`src/rtl/esfa_pkg.sv`:
```
// Shared definitions for the ESFA cell bank: opcode encodings and the
// per-slot write command issued by the bank to each cell.
package esfa_pkg;

  localparam logic [3:0] OP_UPDATE     = 4'd0;
  localparam logic [3:0] OP_LOOKUP     = 4'd1;
  localparam logic [3:0] OP_ENCODE     = 4'd2;
  localparam logic [3:0] OP_ALLOC      = 4'd3;
  localparam logic [3:0] OP_FREE       = 4'd4;
  localparam logic [3:0] OP_MARK_AVAIL = 4'd5;
  localparam logic [3:0] OP_ENRANK     = 4'd6;
  localparam logic [3:0] OP_RANGE      = 4'd7;

  // Write applied to one cell on the accept edge; WR_NONE leaves it untouched.
  typedef enum logic [2:0] {
    WR_NONE   = 3'd0,
    WR_ALLOC  = 3'd1,
    WR_UPDATE = 3'd2,
    WR_CLEAR  = 3'd3,
    WR_ENRANK = 3'd4
  } wr_op_e;

endpackage

```
`src/rtl/esfa_cell_slot.sv`:
```
// One ESFA cell: holds the cell state, reports its match flags against the
// current command and applies the write the bank selects for it.
module esfa_cell_slot
  import esfa_pkg::*;
#(
  parameter int W = 8
) (
  input  logic         clk,
  input  logic         rst,
  input  wr_op_e       wr_op_i,
  input  logic [W-1:0] handle_i,
  input  logic [W-1:0] index_i,
  input  logic [W-1:0] value_i,
  input  logic [W-1:0] meta_i,
  output logic         amatch_o,
  output logic         ematch_o,
  output logic         vacant_o,
  output logic [W-1:0] value_o,
  output logic [W-1:0] rank_o,
  output logic [W-1:0] low_o,
  output logic [W-1:0] high_o
);

  logic         arr_def_q, arr_def_d;
  logic         elt_def_q, elt_def_d;
  logic [W-1:0] array_code_q, array_code_d;
  logic [W-1:0] rank_q, rank_d;
  logic [W-1:0] low_q, low_d;
  logic [W-1:0] high_q, high_d;
  logic [W-1:0] index_q, index_d;
  logic [W-1:0] value_q, value_d;

  assign amatch_o = arr_def_q && (array_code_q == handle_i);
  assign ematch_o = amatch_o && elt_def_q && (index_q == index_i);
  assign vacant_o = !arr_def_q;
  assign value_o  = value_q;
  assign rank_o   = rank_q;
  assign low_o    = low_q;
  assign high_o   = high_q;

  always_comb begin
    arr_def_d    = arr_def_q;
    elt_def_d    = elt_def_q;
    array_code_d = array_code_q;
    rank_d       = rank_q;
    low_d        = low_q;
    high_d       = high_q;
    index_d      = index_q;
    value_d      = value_q;
    case (wr_op_i)
      WR_ALLOC: begin
        arr_def_d    = 1'b1;
        elt_def_d    = 1'b1;
        array_code_d = handle_i;
        rank_d       = meta_i;
        low_d        = index_i;
        high_d       = index_i;
        index_d      = index_i;
        value_d      = value_i;
      end
      WR_UPDATE: value_d = value_i;
      WR_CLEAR: begin
        arr_def_d    = 1'b0;
        elt_def_d    = 1'b0;
        array_code_d = '0;
        rank_d       = '0;
        low_d        = '0;
        high_d       = '0;
        index_d      = '0;
        value_d      = '0;
      end
      // Rank saturates: an all-ones rank is left alone.
      WR_ENRANK: if (rank_q != '1) rank_d = rank_q + W'(1);
      default: ;
    endcase
  end

  always_ff @(posedge clk or posedge rst) begin
    if (rst) begin
      arr_def_q    <= 1'b0;
      elt_def_q    <= 1'b0;
      array_code_q <= '0;
      rank_q       <= '0;
      low_q        <= '0;
      high_q       <= '0;
      index_q      <= '0;
      value_q      <= '0;
    end else begin
      arr_def_q    <= arr_def_d;
      elt_def_q    <= elt_def_d;
      array_code_q <= array_code_d;
      rank_q       <= rank_d;
      low_q        <= low_d;
      high_q       <= high_d;
      index_q      <= index_d;
      value_q      <= value_d;
    end
  end

endmodule

```
`src/rtl/esfa_cell_bank.sv`:
```
// Bank of DEPTH ESFA cells evaluated in parallel, with a one-entry registered
// response channel. Optional hit counter enabled by ESFA_CELL_HITCNT_EN.
//
// Handshake: a command transfers on a rising edge where cmd_valid && cmd_ready;
// a response transfers where rsp_valid && rsp_ready. cmd_ready is
// !rsp_valid || rsp_ready, so an unconsumed response holds its fields stable
// and stalls the command side; consume and accept may share one edge.
module esfa_cell_bank
  import esfa_pkg::*;
#(
  parameter int W     = 8,
  parameter int DEPTH = 8
`ifdef ESFA_CELL_HITCNT_EN
  , parameter int CNT_W = 16
`endif
) (
  input  logic             clk,
  input  logic             rst,
  input  logic             cmd_valid,
  output logic             cmd_ready,
  input  logic [3:0]       cmd_op,
  input  logic             cmd_write,
  input  logic [W-1:0]     cmd_handle,
  input  logic [W-1:0]     cmd_index,
  input  logic [W-1:0]     cmd_value,
  input  logic [W-1:0]     cmd_meta,
  output logic             rsp_valid,
  input  logic             rsp_ready,
  output logic             rsp_bool,
  output logic [W-1:0]     rsp_value,
  output logic [W-1:0]     rsp_context,
  output logic             rsp_err
`ifdef ESFA_CELL_HITCNT_EN
  , output logic [CNT_W-1:0] hit_count
`endif
);

  logic [DEPTH-1:0] amatch, ematch, vacant;
  logic [W-1:0]     slot_value [DEPTH];
  logic [W-1:0]     slot_rank  [DEPTH];
  logic [W-1:0]     slot_low   [DEPTH];
  logic [W-1:0]     slot_high  [DEPTH];
  wr_op_e           slot_wr    [DEPTH];

  for (genvar g = 0; g < DEPTH; g++) begin : g_slot
    esfa_cell_slot #(.W(W)) u_slot (
      .clk      (clk),
      .rst      (rst),
      .wr_op_i  (slot_wr[g]),
      .handle_i (cmd_handle),
      .index_i  (cmd_index),
      .value_i  (cmd_value),
      .meta_i   (cmd_meta),
      .amatch_o (amatch[g]),
      .ematch_o (ematch[g]),
      .vacant_o (vacant[g]),
      .value_o  (slot_value[g]),
      .rank_o   (slot_rank[g]),
      .low_o    (slot_low[g]),
      .high_o   (slot_high[g])
    );
  end

  logic             accept, wr_en;
  logic             rsp_valid_q, rsp_bool_q, rsp_err_q;
  logic [W-1:0]     rsp_value_q, rsp_context_q;
  logic             rsp_bool_d, rsp_err_d;
  logic [W-1:0]     rsp_value_d, rsp_context_d;

  assign cmd_ready = !rsp_valid_q || rsp_ready;
  assign accept    = cmd_valid && cmd_ready;
  assign wr_en     = accept && cmd_write;

  // Priority encoders (lowest slot wins), popcounts and ENRANK maximum.
  logic [W-1:0]     hit_idx, hit_val, enc_idx, free_idx, rng_idx;
  logic [W-1:0]     a_cnt, free_cnt, enr_max;
  logic [DEPTH-1:0] hit_oh, free_oh;
  logic             rng_any, enr_any;

  always_comb begin
    hit_idx  = '0;
    hit_val  = '0;
    hit_oh   = '0;
    enc_idx  = '0;
    free_idx = '0;
    free_oh  = '0;
    rng_idx  = '0;
    rng_any  = 1'b0;
    a_cnt    = '0;
    free_cnt = '0;
    enr_any  = 1'b0;
    enr_max  = '0;
    for (int i = DEPTH - 1; i >= 0; i--) begin
      if (ematch[i]) begin
        hit_idx = W'(i);
        hit_val = slot_value[i];
        hit_oh  = '0;
        hit_oh[i] = 1'b1;
      end
      if (amatch[i]) enc_idx = W'(i);
      if (vacant[i]) begin
        free_idx = W'(i);
        free_oh  = '0;
        free_oh[i] = 1'b1;
      end
      if (amatch[i] && (slot_low[i] <= cmd_index) && (cmd_index <= slot_high[i])) begin
        rng_idx = W'(i);
        rng_any = 1'b1;
      end
    end
    for (int i = 0; i < DEPTH; i++) begin
      a_cnt    = a_cnt + {{(W-1){1'b0}}, amatch[i]};
      free_cnt = free_cnt + {{(W-1){1'b0}}, vacant[i]};
      if (amatch[i] && (slot_rank[i] != '1)) begin
        enr_any = 1'b1;
        if ((slot_rank[i] + W'(1)) > enr_max) enr_max = slot_rank[i] + W'(1);
      end
    end
  end

  always_comb begin
    rsp_bool_d    = 1'b0;
    rsp_value_d   = '0;
    rsp_context_d = '0;
    rsp_err_d     = 1'b0;
    for (int i = 0; i < DEPTH; i++) slot_wr[i] = WR_NONE;
    case (cmd_op)
      OP_UPDATE: begin
        rsp_bool_d    = |ematch;
        rsp_value_d   = hit_val;
        rsp_context_d = hit_idx;
        for (int i = 0; i < DEPTH; i++)
          if (wr_en && hit_oh[i]) slot_wr[i] = WR_UPDATE;
      end
      OP_LOOKUP: begin
        rsp_bool_d    = |ematch;
        rsp_value_d   = hit_val;
        rsp_context_d = hit_idx;
      end
      OP_ENCODE: begin
        rsp_bool_d    = |amatch;
        rsp_value_d   = a_cnt;
        rsp_context_d = enc_idx;
      end
      OP_ALLOC: begin
        rsp_bool_d    = |vacant;
        rsp_context_d = free_idx;
        for (int i = 0; i < DEPTH; i++)
          if (wr_en && free_oh[i]) slot_wr[i] = WR_ALLOC;
      end
      OP_FREE: begin
        rsp_bool_d  = |amatch;
        rsp_value_d = a_cnt;
        for (int i = 0; i < DEPTH; i++)
          if (wr_en && amatch[i]) slot_wr[i] = WR_CLEAR;
      end
      OP_MARK_AVAIL: begin
        rsp_bool_d    = |vacant;
        rsp_value_d   = free_cnt;
        rsp_context_d = free_idx;
      end
      OP_ENRANK: begin
        rsp_bool_d  = enr_any;
        rsp_value_d = enr_max;
        for (int i = 0; i < DEPTH; i++)
          if (wr_en && amatch[i]) slot_wr[i] = WR_ENRANK;
      end
      OP_RANGE: begin
        rsp_bool_d    = rng_any;
        rsp_context_d = rng_idx;
      end
      default: rsp_err_d = 1'b1;
    endcase
  end

  always_ff @(posedge clk or posedge rst) begin
    if (rst) begin
      rsp_valid_q   <= 1'b0;
      rsp_bool_q    <= 1'b0;
      rsp_value_q   <= '0;
      rsp_context_q <= '0;
      rsp_err_q     <= 1'b0;
    end else if (accept) begin
      rsp_valid_q   <= 1'b1;
      rsp_bool_q    <= rsp_bool_d;
      rsp_value_q   <= rsp_value_d;
      rsp_context_q <= rsp_context_d;
      rsp_err_q     <= rsp_err_d;
    end else if (rsp_ready) begin
      rsp_valid_q   <= 1'b0;
    end
  end

  assign rsp_valid   = rsp_valid_q;
  assign rsp_bool    = rsp_bool_q;
  assign rsp_value   = rsp_value_q;
  assign rsp_context = rsp_context_q;
  assign rsp_err     = rsp_err_q;

`ifdef ESFA_CELL_HITCNT_EN
  logic [CNT_W-1:0] hit_q;

  always_ff @(posedge clk or posedge rst) begin
    if (rst)
      hit_q <= '0;
    else if (accept && rsp_bool_d && (hit_q != '1))
      hit_q <= hit_q + CNT_W'(1);
  end

  assign hit_count = hit_q;
`endif

endmodule

```
`config.mk`:
```
export PLATFORM = asap7
export DESIGN_NAME = esfa_cell_bank
export DESIGN_NICKNAME = d
export VERILOG_FILES = /design/src/rtl/esfa_pkg.sv /design/src/rtl/esfa_cell_slot.sv /design/src/rtl/esfa_cell_bank.sv
export SDC_FILE = /design/constraint.sdc
export NUM_CORES = 1
export LEC_CHECK = 0
export BUFFER_PORTS_ARGS = -buffer_cell BUFx2_ASAP7_75t_R
export CAP_MARGIN = 20
export CORE_UTILIZATION = 54
export CORNER = BC
export DETAILED_ROUTE_END_ITERATION = 8
export HOLD_SLACK_MARGIN = 3.0
export PLACE_DENSITY = 0.78
export SLEW_MARGIN = 20
export SYNTH_ARGS = -nofsm -noshare
export SYNTH_HDL_FRONTEND = slang
export SYNTH_SLANG_ARGS = --single-unit
```
`constraint.sdc`:
```
# times in ps, capacitances in fF
create_clock -name clk -period 1270 [get_ports clk]
set_input_delay 254 -clock clk [delete_from_list [all_inputs] [get_ports clk]]
set_output_delay 254 -clock clk [all_outputs]
set_load 1 [all_outputs]
```
`asap7_excerpts/config.mk`:
```
# From asap7/config.mk (excerpt)
# The design's config.mk overrides what is set with ?=.
export DONT_USE_CELLS          = *x1p*_ASAP7* *xp*_ASAP7*
export DONT_USE_CELLS          += SDF* ICG*
export MIN_ROUTING_LAYER       ?= M2
export MIN_CLK_ROUTING_LAYER   ?= M4
export MAX_ROUTING_LAYER       ?= M7
```
`asap7_excerpts/tech.lef`:
```
# From asap7/lef/asap7_tech_1x_201209.lef (excerpt)
LAYER M1
  TYPE ROUTING ;
  DIRECTION VERTICAL ;
  PITCH 0.036 ;
  WIDTH 0.018 ;
END M1
LAYER M2
  TYPE ROUTING ;
  DIRECTION HORIZONTAL ;
  WIDTH 0.018 ;
  PITCH 0.045 0.036 ;
END M2
LAYER M3
  TYPE ROUTING ;
  DIRECTION VERTICAL ;
  PITCH 0.036 ;
  WIDTH 0.018 ;
END M3
LAYER M4
  TYPE ROUTING ;
  DIRECTION HORIZONTAL ;
  PITCH 0.048 ;
  WIDTH 0.024 ;
END M4
LAYER M5
  TYPE ROUTING ;
  DIRECTION VERTICAL ;
  PITCH 0.048 ;
  WIDTH 0.024 ;
END M5
LAYER M6
  TYPE ROUTING ;
  DIRECTION HORIZONTAL ;
  PITCH 0.064 ;
  WIDTH 0.032 ;
END M6
LAYER M7
  TYPE ROUTING ;
  DIRECTION VERTICAL ;
  PITCH 0.064 ;
  WIDTH 0.032 ;
  TYPE ROUTING ;
  DIRECTION VERTICAL ;
END M7
# From asap7/lef/asap7sc7p5t_28_R_1x_220121a.lef (excerpt)
SITE asap7sc7p5t
  CLASS CORE ;
  SIZE 0.054 BY 0.270 ;
END asap7sc7p5t
```
`asap7_excerpts/setRC.tcl`:
```
# From asap7/setRC.tcl (excerpt)
# kohm/um and fF/um, for estimates until the routed wires are extracted.
set_layer_rc -layer M2 -resistance 4.62311E-02 -capacitance 1.84542E-01
set_layer_rc -layer M3 -resistance 3.63251E-02 -capacitance 1.53955E-01
set_layer_rc -layer M4 -resistance 2.03083E-02 -capacitance 1.89434E-01
set_layer_rc -layer M5 -resistance 1.93005E-02 -capacitance 1.71593E-01
set_layer_rc -layer M6 -resistance 1.18619E-02 -capacitance 1.76146E-01
set_layer_rc -layer M7 -resistance 1.25311E-02 -capacitance 1.47030E-01
set_wire_rc -signal -resistance 3.23151E-02 -capacitance 1.73323E-01
set_wire_rc -clock -resistance 5.13971E-02 -capacitance 1.44549E-01
```
`asap7_excerpts/cells.lib`:
```
/* Excerpt of the cell library that the flow read, with its values unchanged. Cells: for some kinds
   of gate, the type with the most total area after synthesis (run 1). It also covers part of the
   worst setup path after synthesis (run 1). Delay tables are given for some arcs of that path.
   Units and nominal conditions, the same in each file, are given once. Everything else is left out.
   */
/* asap7/lib/NLDM/asap7sc7p5t_AO_RVT_FF_nldm_211120.lib.gz */
library (asap7sc7p5t_AO_RVT_FF_nldm_211120) {
  delay_model : table_lookup;
  capacitive_load_unit (1,ff);
  leakage_power_unit : "1pW";
  time_unit : "1ps";
  voltage_unit : "1V";
  input_threshold_pct_fall : 50;
  input_threshold_pct_rise : 50;
  nom_temperature : 0;
  nom_voltage : 0.77;
  output_threshold_pct_fall : 50;
  output_threshold_pct_rise : 50;
  slew_lower_threshold_pct_fall : 10;
  slew_lower_threshold_pct_rise : 10;
  slew_upper_threshold_pct_fall : 90;
  slew_upper_threshold_pct_rise : 90;
  operating_conditions (PVT_0P77V_0C) {
    process : 1;
    temperature : 0;
    voltage : 0.77;
  }
  cell (AO21x1_ASAP7_75t_R) {
    area : 0.08748;
    leakage_power () {
      value : 82.0151;
    }
    pin (Y) {
      direction : output;
      function : "(A1 * A2) + (B)";
      max_capacitance : 46.08;
    }
    pin (A1) {
      direction : input;
      capacitance : 0.620008;
    }
    pin (A2) {
      direction : input;
      capacitance : 0.634173;
    }
    pin (B) {
      direction : input;
      capacitance : 0.634463;
    }
  }
}
/* asap7/lib/NLDM/asap7sc7p5t_INVBUF_RVT_FF_nldm_220122.lib.gz */
library (asap7sc7p5t_INVBUF_RVT_FF_nldm_211120) {
  lu_table_template (delay_template_7x7_x1) {
    variable_1 : input_net_transition;
    variable_2 : total_output_net_capacitance;
  }
  cell (BUFx3_ASAP7_75t_R) {
    area : 0.08748;
    pin (Y) {
      direction : output;
      function : "A";
      max_capacitance : 92.16;
      timing () {
        related_pin : "A";
        timing_sense : positive_unate;
        timing_type : combinational;
        cell_rise (delay_template_7x7_x1) {
          index_1 ("5, 10, 20, 40, 80, 160, 320");
          index_2 ("1.44, 2.88, 5.76, 11.52, 23.04, 46.08, 92.16");
          values ( \
            "11.5991, 13.2707, 16.1685, 21.4832, 31.7658, 52.1587, 92.8633", \
            "13.1278, 14.7776, 17.6644, 22.9715, 33.2555, 53.6453, 94.3518", \
            "15.8255, 17.495, 20.3944, 25.6585, 35.9459, 56.3511, 97.0527", \
            "19.397, 21.1285, 24.0605, 29.4169, 39.6587, 60.0748, 100.767", \
            "24.01, 25.8579, 28.8689, 34.2457, 44.549, 64.9698, 105.804", \
            "29.7434, 31.8028, 35.0564, 40.4207, 50.6544, 71.1613, 111.883", \
            "36.184, 38.5544, 42.1955, 48.0169, 58.3653, 78.6883, 119.356" \
          );
        }
      }
    }
    pin (A) {
      direction : input;
      capacitance : 0.693513;
    }
  }
}
/* asap7/lib/NLDM/asap7sc7p5t_SIMPLE_RVT_FF_nldm_211120.lib.gz */
library (asap7sc7p5t_SIMPLE_RVT_FF_nldm_250407) {
  lu_table_template (delay_template_7x7) {
    variable_1 : input_net_transition;
    variable_2 : total_output_net_capacitance;
  }
  cell (NAND2x1_ASAP7_75t_R) {
    area : 0.08748;
    cell_leakage_power : 73.0228;
    leakage_power () {
      value : 73.0228;
    }
    pin (Y) {
      direction : output;
      function : "(!A) + (!B)";
      max_capacitance : 46.08;
    }
    pin (A) {
      direction : input;
      capacitance : 1.07898;
    }
    pin (B) {
      direction : input;
      capacitance : 1.08055;
    }
  }
  cell (OR3x1_ASAP7_75t_R) {
    area : 0.08748;
    pin (Y) {
      direction : output;
      function : "(A) + (B) + (C)";
      max_capacitance : 46.08;
      timing () {
        related_pin : "B";
        timing_sense : positive_unate;
        timing_type : combinational;
        cell_fall (delay_template_7x7) {
          index_1 ("5, 10, 20, 40, 80, 160, 320");
          index_2 ("0.72, 1.44, 2.88, 5.76, 11.52, 23.04, 46.08");
          values ( \
            "19.2169, 21.7814, 26.0397, 33.4254, 47.1044, 73.8192, 127.044", \
            "20.2748, 22.8326, 27.0857, 34.4821, 48.1633, 74.8882, 128.115", \
            "22.4748, 25.0305, 29.2927, 36.6892, 50.3726, 77.0935, 130.352", \
            "25.9875, 28.6273, 33.0291, 40.5594, 54.3197, 81.0686, 134.302", \
            "31.447, 34.216, 38.7115, 46.3394, 60.2711, 87.1582, 140.417", \
            "40.3625, 43.3191, 47.9924, 55.8124, 69.782, 96.7108, 150.181", \
            "54.7927, 58.0733, 63.2417, 71.4313, 85.6963, 112.686, 165.906" \
          );
        }
      }
    }
    pin (A) {
      direction : input;
      capacitance : 0.653695;
    }
    pin (B) {
      direction : input;
      capacitance : 0.613187;
    }
    pin (C) {
      direction : input;
      capacitance : 0.646268;
    }
  }
  cell (XNOR2x2_ASAP7_75t_R) {
    area : 0.16038;
    cell_leakage_power : 154.365;
    leakage_power () {
      value : 154.365;
    }
    pin (Y) {
      direction : output;
      function : "(A * B) + (!A * !B)";
      max_capacitance : 92.16;
    }
    pin (A) {
      direction : input;
      capacitance : 1.08224;
    }
    pin (B) {
      direction : input;
      capacitance : 1.01434;
    }
  }
}
/* asap7/lib/NLDM/asap7sc7p5t_SEQ_RVT_FF_nldm_220123.lib */
library (asap7sc7p5t_SEQ_RVT_FF_nldm_220123) {
  cell (DFFASRHQNx1_ASAP7_75t_R) {
    area : 0.37908;
    leakage_power () {
      value : 190.671;
    }
    pin (QN) {
      direction : output;
      function : "IQN";
      max_capacitance : 46.08;
    }
    pin (CLK) {
      direction : input;
      capacitance : 0.503152;
    }
    pin (D) {
      direction : input;
      capacitance : 0.623429;
    }
    pin (RESETN) {
      direction : input;
      capacitance : 0.802909;
    }
    pin (SETN) {
      direction : input;
      capacitance : 1.16446;
    }
    ff (IQN,IQNN) {
      clear : "!SETN";
      clocked_on : "CLK";
      next_state : "!D";
      preset : "!RESETN";
    }
  }
}
```
==> Word-level counts from Yosys, hierarchy flattened <==
Cells that the tools add are included.
W data, S select, Z words.
{ "word_totals": {"input_bits": 41, "elab_cells": 470, "out_inout_bits": 20, "reg_bits": 283} }
{ "op_classes": {"add_sub_neg": 22, "n_reduce_logical": 133, "order_cmp": 24, "n_eq_ne": 71, "muxes": 175} }
{ "op_table": {"columns": ["op", "n"], "rows": [
  ["$mux W8", 76],
  ["$pmux W8 S2", 24],
  ["$pmux W8 S3", 8],
  ["$eq A8 B8 Y1", 16],
  ["$le A8 B8 Y1", 16],
  ["$pmux W24 S4", 1],
  ["$logic_and A1 B1 Y1", 74],
  ["$add A8 B1 Y8 const B", 8],
  ["$ne A8 B8 Y1 const B", 8],
  ["$pmux W8 S4", 2],
  ["$gt A8 B8 Y1", 7],
  ["$eq A3 B2 Y1 const B", 16],
  ["$mux W3", 12],
  ["$reduce_bool A2 Y1", 17],
  ["$mux W2", 16],
  ["$reduce_or A8 Y1", 4],
  ["$mux W1", 27],
  ["$eq A3 B1 Y1 const B", 8],
  ["$eq A3 B3 Y1 const B", 8],
  ["$reduce_bool A3 Y1", 8],
  ["$reduce_or A2 Y1", 11],
  ["$add A7 B1 Y8", 2],
  ["$eq A4 B3 Y1 const B", 4],
  ["$pmux W1 S2", 8],
  ["16 further kinds", 44]
]} }

==> Logic depth before layout (Yosys ltp) <==
Gate-level depths: netlist (run 1).
{ "depth": {"depth_word": 26, "depth_mapped": 49, "mapped_depth_nobuf": 39} }

==> Modules after synthesis <==
Synthesis (run 1) repeated with hierarchy kept, for this count alone.
{ "unflattened": {"hier_cells": 2862, "hier_area_um2": 357.064} }
{ "by_module_without_submodules": {"columns": ["module", "cells_each", "n_inst", "area_per_inst_um2"], "rows": [
  ["esfa_cell_bank", 1264, 1, 137.067],
  ["esfa_cell_slot (g_slot[1].u_slot ...)", 201, 4, 27.571],
  ["esfa_cell_slot (g_slot[6].u_slot ...)", 200, 2, 27.542],
  ["esfa_cell_slot (g_slot[0].u_slot)", 197, 1, 27.323],
  ["esfa_cell_slot (g_slot[5].u_slot)", 197, 1, 27.308]
]} }

==> Least setup slack after synthesis (run 1) <==
Ideal clock, no wire load.
{ "synth_timing": {"kind": "input-to-reg", "from": "in cmd_handle[5]", "to": "reg rsp_value_q[0], in the netlist rsp_value[0]", "setup_ps": 15.3, "stages": 47, "arrival_ps": 1276.7, "required_time_ps": 1254.7, "path_slack_ps": -22.0, "path_buffers": 8, "cell_sequence": "BUFx3 -> XOR2x1 -> AND5x1 -> AND3x2 -> BUFx6f -> AND3x1 -> OA22x2 -> AO22x1 -> BUFx3 -> AO32x1 -> BUFx6f -> AO22x2 -> AO22x1 -> OR4x1 -> AO221x1 -> AOI211x1 -> OA211x2 -> OA22x2 -> [... 11 more ...] -> AO32x1 -> MAJx2 -> AO211x2 -> BUFx4f -> AO21x1 -> AND3x1 -> OR5x1 -> AO211x2 -> AOI211x1 -> BUFx6f -> BUFx12f -> NOR3x1 -> OR4x1 -> OR5x1 -> AO31x2 -> AO21x1 -> OR3x1 -> NAND3x1"} }
{ "synth_between": {"elab_chain_cells": 26, "elab_cells_between_ends": 78, "classes_between": "7 x add/sub; 7 x order compare; 8 x eq/ne; 24 x mux; 32 x reduce/logical"} }
{ "synth_rtl": {"columns": ["element", "line", "source"], "rows": [
  ["start: declaration", "esfa_cell_bank.sv:23", "input logic [W-1:0] cmd_handle,"],
  ["$eq A8 B8 Y1", "esfa_cell_slot.sv:33", "assign amatch_o = arr_def_q && (array_code_q == handle_i);"],
  ["$logic_and A1 B1 Y1", "esfa_cell_slot.sv:33", null],
  ["$logic_and A1 B1 Y1", "esfa_cell_bank.sv:114", "if (amatch[i] && (slot_rank[i] != '1)) begin"],
  ["$mux W8", "esfa_cell_bank.sv:114", null],
  ["$gt A8 B8 Y1", "esfa_cell_bank.sv:116", "if ((slot_rank[i] + W'(1)) > enr_max) enr_max = slot_rank[i] + W'(1);"],
  ["$mux W8", "esfa_cell_bank.sv:116", null],
  ["$mux W8", "esfa_cell_bank.sv:114", null],
  ["$gt A8 B8 Y1", "esfa_cell_bank.sv:116", null],
  ["[... 10 more ...]", null, null],
  ["$mux W8", "esfa_cell_bank.sv:114", null],
  ["$gt A8 B8 Y1", "esfa_cell_bank.sv:116", null],
  ["$mux W8", "esfa_cell_bank.sv:116", null],
  ["$mux W8", "esfa_cell_bank.sv:114", null],
  ["$gt A8 B8 Y1", "esfa_cell_bank.sv:116", null],
  ["$mux W8", "esfa_cell_bank.sv:116", null],
  ["$mux W8", "esfa_cell_bank.sv:114", null],
  ["$pmux W8 S4 *", "esfa_cell_bank.sv:127", "case (cmd_op)"],
  ["end signal: assignment", "esfa_cell_bank.sv:186", "rsp_value_q <= rsp_value_d;"],
  ["end: declaration", "esfa_cell_bank.sv:66", "logic [W-1:0] rsp_value_q, rsp_context_q;"]
]} }
Mark *: on every way between the ends. The rest lies on a longest branch, timed or not.
A chain may end at the register's enable or synchronous reset.

==> Worst setup path after layout (run 1) <==
{ "layout_timing": {"from": "in cmd_handle[5]", "to": "reg rsp_value_q[3], in the netlist rsp_value[3]"} }
The elaborated chain is that of the path after synthesis.

==> Cells and area after synthesis (run 1), for the excerpt's cell types <==
{ "synth_cell_usage": {"columns": ["lib_cell", "n", "area_um2"], "rows": [
  ["DFFASRHQNx1", 278, 105.384],
  ["AO21x1", 187, 16.359],
  ["XNOR2x2", 96, 15.396],
  ["NAND2x1", 151, 13.209],
  ["OR3x1", 92, 8.048],
  ["BUFx3", 10, 0.875],
  ["types not in the excerpt (46)", 1636, 163.340],
  ["total", 2450, 322.612]
]} }

==> Worst setup path after synthesis (run 1), arc by arc <==
Ideal clock, no wire load.
{ "synth_path_start": {"kind": "input-to-reg", "input_arrival_ps": 254.0} }
{ "synth_path_arcs": {"columns": ["lib_cell", "arc", "edges", "input_slew_ps", "fanout", "output_load_fF", "arc_delay_ps", "t_out_ps"], "rows": [
  ["BUFx3", "A to Y", "rise to rise", 0.0, 10, 10.12, 18.7, 272.7],
  ["XOR2x1", "B to Y", "rise to rise", 23.2, 1, 0.56, 16.7, 289.4],
  ["AND5x1", "E to Y", "rise to rise", 14.0, 1, 0.65, 30.2, 319.6],
  ["AND3x2", "C to Y", "rise to rise", 11.9, 7, 5.19, 28.6, 348.2],
  ["BUFx6f", "A to Y", "rise to rise", 21.5, 10, 8.50, 18.6, 366.9],
  ["AND3x1", "A to Y", "rise to rise", 12.2, 3, 2.30, 23.1, 390.0],
  ["OA22x2", "A2 to Y", "rise to rise", 18.2, 1, 0.47, 18.2, 408.2],
  ["AO22x1", "B2 to Y", "rise to rise", 6.0, 1, 0.69, 15.3, 423.5],
  ["BUFx3", "A to Y", "rise to rise", 9.1, 10, 7.64, 19.1, 442.6],
  ["AO32x1", "B1 to Y", "rise to rise", 18.3, 2, 1.85, 24.6, 467.2],
  ["BUFx6f", "A to Y", "rise to rise", 16.5, 10, 8.64, 17.6, 484.8],
  ["AO22x2", "B1 to Y", "rise to rise", 12.2, 4, 3.48, 20.7, 505.5],
  ["[... 23 more ...]", null, null, null, null, null, null, null],
  ["OR5x1", "D to Y", "fall to fall", 5.5, 1, 0.90, 31.9, 1057.8],
  ["AO211x2", "B to Y", "fall to fall", 12.4, 4, 3.00, 21.2, 1079.0],
  ["AOI211x1", "A1 to Y", "fall to rise", 11.6, 2, 1.91, 15.5, 1094.5],
  ["BUFx6f", "A to Y", "rise to rise", 30.0, 10, 8.09, 20.0, 1114.5],
  ["BUFx12f", "A to Y", "rise to rise", 12.1, 10, 8.68, 14.8, 1129.2],
  ["NOR3x1", "B to Y", "rise to fall", 8.8, 1, 0.61, 9.2, 1138.5],
  ["OR4x1", "C to Y", "fall to fall", 17.8, 2, 1.15, 29.0, 1167.5],
  ["OR5x1", "D to Y", "fall to fall", 12.2, 1, 1.00, 33.5, 1201.0],
  ["AO31x2", "B to Y", "fall to fall", 12.9, 6, 5.18, 22.2, 1223.2],
  ["AO21x1", "A1 to Y", "fall to fall", 15.8, 2, 1.12, 18.6, 1241.9],
  ["OR3x1", "B to Y", "fall to fall", 9.2, 1, 1.28, 22.1, 1264.0],
  ["NAND3x1", "C to Y", "fall to rise", 11.4, 1, 0.62, 12.7, 1276.7]
]} }
{ "synth_path_end": {"arrival_ps": 1276.7, "required_time_ps": 1254.7, "path_slack_ps": -22.0} }

==> impl_metrics.json, run 1 <==
{
  "powerDensity_nw_per_um2": 1890,
  "hold_viol_final": 0,
  "min-delay-start": "g_slot[3].u_slot.value_o[2]",
  "r2r-start": "g_slot[0].u_slot.rank_o[0]",
  "wl_m3_um": 3910,
  "start_kind": "primary input",
  "crit_required_ps": 1320,
  "cts_tree": "built",
  "tns_ps": 0,
  "nets": 2810,
  "arrival_ps": 1273,
  "place.gp.congestion": 0.645,
  "cp_max_fo": 14,
  "drc": 0,
  "grt_usage_pct": 12.9,
  "synthFlopType": "DFFASRHQNx1",
  "floorplan.die_area_um2": 699,
  "cp-end-kind": "register",
  "synth_adder_area_share_pct": 0.434,
  "yosys-top-cells-area": "DFFASRHQNx1, AO21x1, XNOR2x2",
  "finalClockSkew_ps": 7.78,
  "clk_latency_ps": 69,
  "dr.pass1.iters": 4,
  "hold-worst-slack_ps": 37.8,
  "synthSimpleGateAreaFrac_pct": 21.4,
  "fp-row-count": 90,
  "syn_inst": 2450,
  "drtIter0Drc": 859,
  "synth_top_cells_by_count": "INVx1, DFFASRHQNx1, AO21x1",
  "start_util_pct": 54.4,
  "reg2reg_to": "rsp_value[3]",
  "crit_type": "in2reg",
  "coreArea_um2": 593,
  "synth_cell_types": 52,
  "hpwl_um": 5760,
  "grt_pass1_wl_um": 11900,
  "fmax_mhz": 818,
  "drt-m2-wl_um": 2530,
  "vias": 25163,
  "die_w_um": 26.4,
  "fin_crit_sh_pct": 96.3,
  "cts_resized": 0,
  "status": "finished, final reports clean",
  "port-buffer-count": 55,
  "cts_buffers": 17,
  "yosysTopAreaCell": "DFFASRHQNx1",
  "cts_max_path_buffers": 3,
  "crit_top_cell": "AO21x1",
  "holdPathStages": 1,
  "synth_warnings": 1,
  "nFillCells": 2896,
  "synth_compound_area_share_pct": 28.5,
  "hold_buffers": 0,
  "overflow": 0,
  "p_total_w": 0.000666,
  "cap_violations": 0,
  "routed-wl-m4_um": 1090,
  "rrSetupSlack_ps": 143,
  "final_antenna_net_count": 0,
  "post-cts-setup-buffers": 0,
  "netlist.area_leader.share_pct": 32.7,
  "drive_above_1_share_pct": 29.8,
  "grt_max_degree": 126,
  "numClockSinks": 278,
  "antenna_cells": 0,
  "p_leak_nw": 230,
  "clkTransAtPathRegs_ps": 15,
  "die_h_um": 26.4,
  "synth_comb_area_leader": "compound AO/OA/AOI/OAI gates",
  "cp_slowest_cell": "AND4x2",
  "synth-seq-cells": 278,
  "syn_to_final_growth_pct": 9.09,
  "rsz0062_at_grt": "no",
  "rr_worst_depth": 45,
  "synth_xor_area_share_pct": 9.40,
  "root_buffer": "BUFx8",
  "routed_via_density": 8.51,
  "slew_headroom_pct": 26.9,
  "vdd_drop_max_v": 0.00111,
  "synthArstFlopShare_pct": 100,
  "tightest_slew_ps": 234,
  "avgSynthCellArea_um2": 0.132,
  "grt_pass1_vias": 22426,
  "syn_area_um2": 323,
  "routed_wl_um": 7790,
  "finalMaxSlewViolations": 0,
  "seq_area_frac_synth_pct": 32.7,
  "hp-class": "reg2reg",
  "final_util_pct": 59.3,
  "wl_per_cell_um": 2.63,
  "post-route-min-period_ps": 1223,
  "max_stage_delay_ps": 37,
  "min_to": "g_slot[3].u_slot.value_o[2]",
  "finalSetupViolCount": 0,
  "synth_most_common_cell": "INVx1",
  "boundaryPins": 61,
  "htreeDepth": 1
}
==> per-stage QoR <==
step	area, um2	worst slack, ps	cells
floorplan	335	0.621	2731
global placement	343	17.5	2920
detailed placement	343	-1.69	2922
CTS	351	62.8	2952
global route	352	26.2	2957
finish	352	47.4	2957
==> how the worst max path moves through the flow <==
stage / slack [ps] / to / start
detailed placement: -2 / rsp_value[0] / cmd_handle[5]
global route: 26 / rsp_value[0] / cmd_handle[5]
global placement: 17 / rsp_value[1] / cmd_handle[5]
finish: 47 / rsp_value[3] / cmd_handle[5]
floorplan: 0.6 / rsp_value[0] / cmd_handle[5]
CTS: 63 / rsp_value[0] / cmd_handle[5]
==> metal layers <==
layer | up-vias | track usage [%] | part of all wire, %
M4 | 205 | 1.98 | 14
M6 | 0 | 0 | 0.013
M5 | 4 | 2.63 | 3.2
M2 | 13806 | 31.0 | 33
M1 | 8958 | - | -
M3 | 2190 | 27.4 | 50
M7 | - | 0 | 0
==> report_power, final <==
group / internal (W) / switching (W)
Combinational: 0.0000637 / 0.0000673
Sequential: 0.000262 / 0.0000155
Clock: 0.000129 / 0.000129
Total: 0.000454 / 0.000212
==> worst max-delay path: cells and delay by family <==
family,cells,cell delay (ps)
AO/OA/AOI/OAI,21,478
XOR/XNOR,2,47
adder cells (fa/ha/maj),1,23
buffers and inverters,7,127
AND/OR/NAND/NOR,15,328
==> flip-flops by register name (all words and copies together) (netlist names) <==
signal and cells:
g_slot.u_slot.arr_def_q 8, g_slot.u_slot.array_code_q 64, g_slot.u_slot.low_o 64, g_slot.u_slot.rank_o 64, g_slot.u_slot.value_o 64, rsp_bool 1
rsp_context 3, rsp_err 1, rsp_valid 1, rsp_value 8
==> cell families (layout without fill, tap and decap cells) <==
| kind of cell | count (synthesis) | in the layout |
|---|---|---|
| AO/OA/AOI/OAI | 779 | 779 |
| AND/OR/NAND/NOR | 752 | 752 |
| buffers and inverters | 441 | 487 |
| flip-flops | 278 | 278 |
| XOR/XNOR | 189 | 189 |
| adder cells (fa/ha/maj) | 9 | 9 |
| other | 2 | 283 |
==> cell usage in the layout (no fill, tap or decap), types with 51 or more instances in the layout <==
master	Yosys	layout
OR3x1	92	92
NOR2x1	90	90
BUFx2	135	57
OA21x2	124	124
DFFASRHQNx1	278	278
OR2x2	51	51
XOR2x2	91	91
OA211x2	79	79
BUFx3	10	92
INVx1	287	286
XNOR2x2	96	96
AND2x2	113	113
AO22x1	66	64
AO21x1	187	183
AO221x1	53	53
OAI21x1	103	103
TIEHIx1	1	278
AND3x1	135	134
NAND2x1	151	151
==> cell type report <==
class                           count  area (um2)  share of cell area, %
Clock inverter                      9        1.88                  0.534
Timing Repair Buffer              170        16.1                   4.56
Clock buffer                       21        5.57                   1.58
Multi-Input combinational cell   1729         193                   54.8
Sequential cell                   278         105                   29.9
Tap cell                          180        5.25                   1.49
Tie cell                          283        12.4                   3.52
Inverter                          287        12.6                   3.58
No activity file was read; power rests on OpenSTA's default activity.
==> inputs of run 2 (changes only) <==
==> constraint.sdc (replaced) <==
# times in ps, capacitances in fF
create_clock -name clk -period 1270 [get_ports clk]
set_input_delay 190.5 -clock clk [delete_from_list [all_inputs] [get_ports clk]]
set_output_delay 190.5 -clock clk [all_outputs]
set_load 1 [all_outputs]
==> run 2 against run 1 <==
Effect of this change:
- clock skew down 0.081 ps
- wire length down 0.32%
- via count down 0.94%
- non-clock buffer count down 82
- cell count down 2.8%
- largest power group unchanged
==> impl_metrics.json, run 2 (synthesis results as in run 1) <==
{
  "hold_buffers": 0,
  "cts_max_path_buffers": 3,
  "final_antenna_net_count": 0,
  "floorplan.die_area_um2": 699,
  "coreArea_um2": 593,
  "boundaryPins": 61,
  "status": "finished, final reports clean",
  "cts_buffers": 17,
  "hpwl_um": 5690,
  "hp-class": "reg2reg",
  "multi_input_area_um2": 193,
  "grt_usage_pct": 12.9,
  "dp_cells": 2837,
  "design_area_um2": 343,
  "max_stage_delay_ps": 43,
  "root_buffer": "BUFx8",
  "grt_max_degree": 123,
  "crit_required_ps": 1319,
  "finalNonFillerCells": 2873,
  "fp-row-count": 90,
  "rrSetupSlack_ps": 70,
  "routed-wl-m4_um": 956,
  "power_frac_comb_pct": 19.4,
  "drive_above_1_share_pct": 27.4,
  "finalMaxSlewViolations": 0,
  "htreeDepth": 1,
  "p_leak_nw": 218,
  "die_h_um": 26.4,
  "port-buffer-count": 55,
  "mostFrequentLayoutCells": "INVx1, DFFASRHQNx1, TIEHIx1, AO21x1, NAND2x1",
  "cp-end-kind": "register",
  "tns_ps": 0,
  "placed_cell_area_um2": 335,
  "nFillCells": 2990,
  "clk_latency_ps": 68,
  "vdd_drop_max_v": 0.00151,
  "clkPwrFrac_pct": 38.8,
  "place.gp.congestion": 0.614,
  "crit_type": "in2reg",
  "arrival_ps": 1285,
  "cp_max_fo": 38,
  "die_w_um": 26.4,
  "syn_to_final_growth_pct": 6.39,
  "power_switching_w": 0.000208,
  "vias": 24927,
  "grt_pass1_vias": 22010,
  "overflow": 0,
  "hold-worst-slack_ps": 37.5,
  "fmax_mhz": 809,
  "sw_frac_of_total_pct": 31.2,
  "post-cts-setup-buffers": 0,
  "rsz0062_at_grt": "no",
  "post-route-min-period_ps": 1236,
  "numClockSinks": 278,
  "seq_power_share_pct": 41.7,
  "p_total_w": 0.000666,
  "antenna_cells": 0,
  "grt_pass1_wl_um": 11800,
  "cts_tree": "built",
  "cp_slowest_cell": "OAI21x1",
  "finalSetupViolCount": 0,
  "drc": 0,
  "crit_top_cell": "OA21x2",
  "finalClockSkew_ps": 7.69,
  "internal_power_w": 0.000458,
  "cts_resized": 0,
  "start_util_pct": 54.4,
  "cap_violations": 0,
  "wl_per_cell_um": 2.70,
  "final_common_cell": "INVx1",
  "routed_via_density": 8.68,
  "slew_headroom_pct": 40.5,
  "drtIter0Drc": 628,
  "drt-m2-wl_um": 2660,
  "regArea_um2": 105,
  "nets": 2728,
  "start_kind": "primary input",
  "dr.pass1.iters": 6,
  "wl_m3_um": 3910,
  "routed_wl_um": 7760,
  "powerDensity_nw_per_um2": 1940,
  "clkTransAtPathRegs_ps": 13,
  "tightest_slew_ps": 191,
  "fin_crit_sh_pct": 97.4,
  "hold_viol_final": 0
}
## run 2: final cells by class
type                       instances  share of cell area, %
multi-input combinational       1729                   56.1
sequential                       278                   30.7
inverter                         287                   3.67
tie                              283                   3.61
timing repair buffer              88                   2.38
clock buffer                      23                   1.72
tap                              180                   1.53
clock inverter                     5                  0.297
## run 2: power by group through the flow
stage / Combinational (W) / Clock (W) / Sequential (W)
4_1_cts: 0.000128 / 0.000258 / 0.000278
5_1_grt: 0.000135 / 0.000268 / 0.000278
3_3_place_gp: 0.000126 / 0 / 0.000283
3_5_place_dp: 0.000127 / 0 / 0.000284
2_1_floorplan: 0.000115 / 0 / 0.000286
6_report: 0.000129 / 0.000259 / 0.000278
## run 2: stage by stage
step,worst slack [ps],utilization [%]
floorplan,41.5,-
global placement,-9.42,56.4
detailed placement,-26.4,56.4
CTS,40.1,57.6
global route,17.8,57.9
finish,33.6,57.9
## run 2: routing by layer
layer  part of all wire (%)  global-route usage, %  up-vias
M7                        0                      0        -
M6                        0                      0        0
M5                      3.0                   2.52        0
M4                       12                   1.98      187
M3                       50                   27.2     2000
M2                       34                   31.0    13948
M1                        -                      -     8792
## run 2: path summary, 6_finish.rpt
kind | cells past startpoint | from | endpoint
setup / recovery | 42 | cmd_handle[3] | rsp_value[1]
hold / removal | 1 | g_slot[2].u_slot.value_o[2] | g_slot[2].u_slot.value_o[2]
setup reg to reg | 40 | g_slot[0].u_slot.rank_o[0] | rsp_value[1]
hold reg to reg | 1 | g_slot[2].u_slot.value_o[2] | g_slot[2].u_slot.value_o[2]
max in group asynchronous | 4 | rst | g_slot[3].u_slot.value_o[6]
min in group asynchronous | 2 | rst | g_slot[0].u_slot.rank_o[0]
## run 2: critical path, delay by kind of cell
kind	cells	cell delay, ps
simple gates	16	453
buf+inv	3	61
compound gates	22	523
xor+xnor	1	26
==> inputs of run 3 (changes only) <==
MAX_ROUTING_LAYER = M5   (was default)
==> run 3 against run 2 <==
Effect of this change:
- combinational power barely moved
- critical path type unchanged
- largest power group unchanged
- count of clock-buffer cells in the layout fell by 4
- worst setup slack got worse by 16 ps
==> impl_metrics.json, run 3 (synthesis results as in run 1) <==
{
  "status": "finished, final reports clean",
  "hpwl_um": 5670,
  "start_kind": "primary input",
  "r2r-start": "g_slot[0].u_slot.rank_o[0]",
  "fp-row-count": 90,
  "multi_input_area_um2": 193,
  "crit_top_cell": "OA211x2",
  "coreArea_um2": 593,
  "boundaryPins": 61,
  "arrival_ps": 1302,
  "min_to": "g_slot[6].u_slot.value_o[1]",
  "crit_type": "in2reg",
  "finalSetupViolCount": 0,
  "drtIter0Drc": 725,
  "crit_required_ps": 1319,
  "antenna_cells": 0,
  "hp-class": "reg2reg",
  "nFillCells": 2983,
  "cp-end-kind": "register",
  "routed_wl_um": 7690,
  "rr_worst_depth": 41,
  "rsz0062_at_grt": "no",
  "grt_pass1_wl_um": 11700,
  "mostFrequentLayoutCells": "INVx1, DFFASRHQNx1, TIEHIx1, AO21x1, NAND2x1",
  "min-delay-start": "g_slot[6].u_slot.value_o[1]",
  "wl_per_cell_um": 2.68,
  "dr.pass1.iters": 4,
  "regArea_um2": 105,
  "clk_latency_ps": 70,
  "floorplan.die_area_um2": 699,
  "grt_max_degree": 122,
  "finalMaxSlewViolations": 0,
  "grt_usage_pct": 16.7,
  "vdd_drop_max_v": 0.00104,
  "reg2reg_to": "rsp_value[0]",
  "slew_headroom_pct": 45.1,
  "routed_via_density": 8.60,
  "root_buffer": "BUFx8",
  "finalClockSkew_ps": 8.40,
  "drive_above_1_share_pct": 27.2,
  "max_stage_delay_ps": 55,
  "numClockSinks": 278,
  "die_w_um": 26.4,
  "cp_max_fo": 38,
  "vias": 24662,
  "cts_tree": "built",
  "final_util_pct": 57.8,
  "cp_slowest_cell": "OA211x2",
  "cap_violations": 0,
  "final_antenna_net_count": 0,
  "hold_viol_final": 0,
  "syn_to_final_growth_pct": 6.19,
  "nets": 2724,
  "start_util_pct": 54.4,
  "powerDensity_nw_per_um2": 1900,
  "final_common_cell": "INVx1",
  "rrSetupSlack_ps": 49,
  "cts_resized": 0,
  "cts_buffers": 16,
  "htreeDepth": 1,
  "fin_crit_sh_pct": 98.6,
  "fmax_mhz": 798,
  "post-cts-setup-buffers": 0,
  "grt_pass1_vias": 21668,
  "holdPathStages": 1,
  "hold_buffers": 0,
  "place.gp.congestion": 0.690,
  "cts_max_path_buffers": 3,
  "clkTransAtPathRegs_ps": 14,
  "post-route-min-period_ps": 1253,
  "overflow": 0,
  "port-buffer-count": 55,
  "p_leak_nw": 217,
  "die_h_um": 26.4,
  "drc": 0,
  "tns_ps": 0,
  "tightest_slew_ps": 176
}
==> run 3: worst max-delay path by stage <==
| stage | startpoint | end | slack, ps |
|---|---|---|---|
| 5_1_grt | cmd_handle[3] | rsp_value[0] | 3 |
| 3_5_place_dp | cmd_handle[3] | rsp_value[0] | -26 |
| 2_1_floorplan | cmd_handle[5] | rsp_value[0] | 41 |
| 6_report | cmd_handle[3] | rsp_value[0] | 17 |
| 4_1_cts | cmd_handle[3] | rsp_value[0] | 39 |
| 3_3_place_gp | cmd_handle[3] | rsp_value[0] | -9 |
==> run 3: where the power goes <==
group | internal (W) | switching [W]
clock network | 0.000121 | 0.000124
logic | 0.0000623 | 0.0000668
registers | 0.000262 | 0.0000156
==> run 3: per-stage QoR <==
stage,area (um2),setup WS (ps),power (W),hold slack [ps],instances
2_1_floorplan,335,41.5,0.000401,36.1,2731
3_3_place_gp,334,-9.40,0.000409,37.3,2835
3_5_place_dp,335,-25.5,0.000411,37.7,2837
4_1_cts,341,39.0,0.000652,38.0,2863
5_1_grt,343,2.67,0.000668,38.8,2868
6_report,343,17.4,0.000652,37.9,2868
==> run 3: routing by layer <==
metal,up-vias,track usage (%),routed length [um]
M2,13661,31.1,2580
M5,0,2.31,216
M6,0,-,0
M4,178,2.20,1010
M3,2040,26.8,3880
M7,-,-,0
M1,8783,-,-
==> run 3: worst max-delay path, delay by kind of cell <==
kind / cells / cell delay [ps]
AOI/OAI and AO/OA: 20 / 530
xor gates and xnor gates: 1 / 26
buffers and inverters: 5 / 92
and+or+nand+nor: 17 / 438
==> run 3: area by class of cell <==
type	count	share of cell area (%)
Timing Repair Buffer	85	2.28
Sequential cell	278	30.8
Tie cell	283	3.61
Multi-Input combinational cell	1729	56.2
Tap cell	180	1.53
Clock inverter	7	0.413
Inverter	287	3.67
Clock buffer	19	1.53
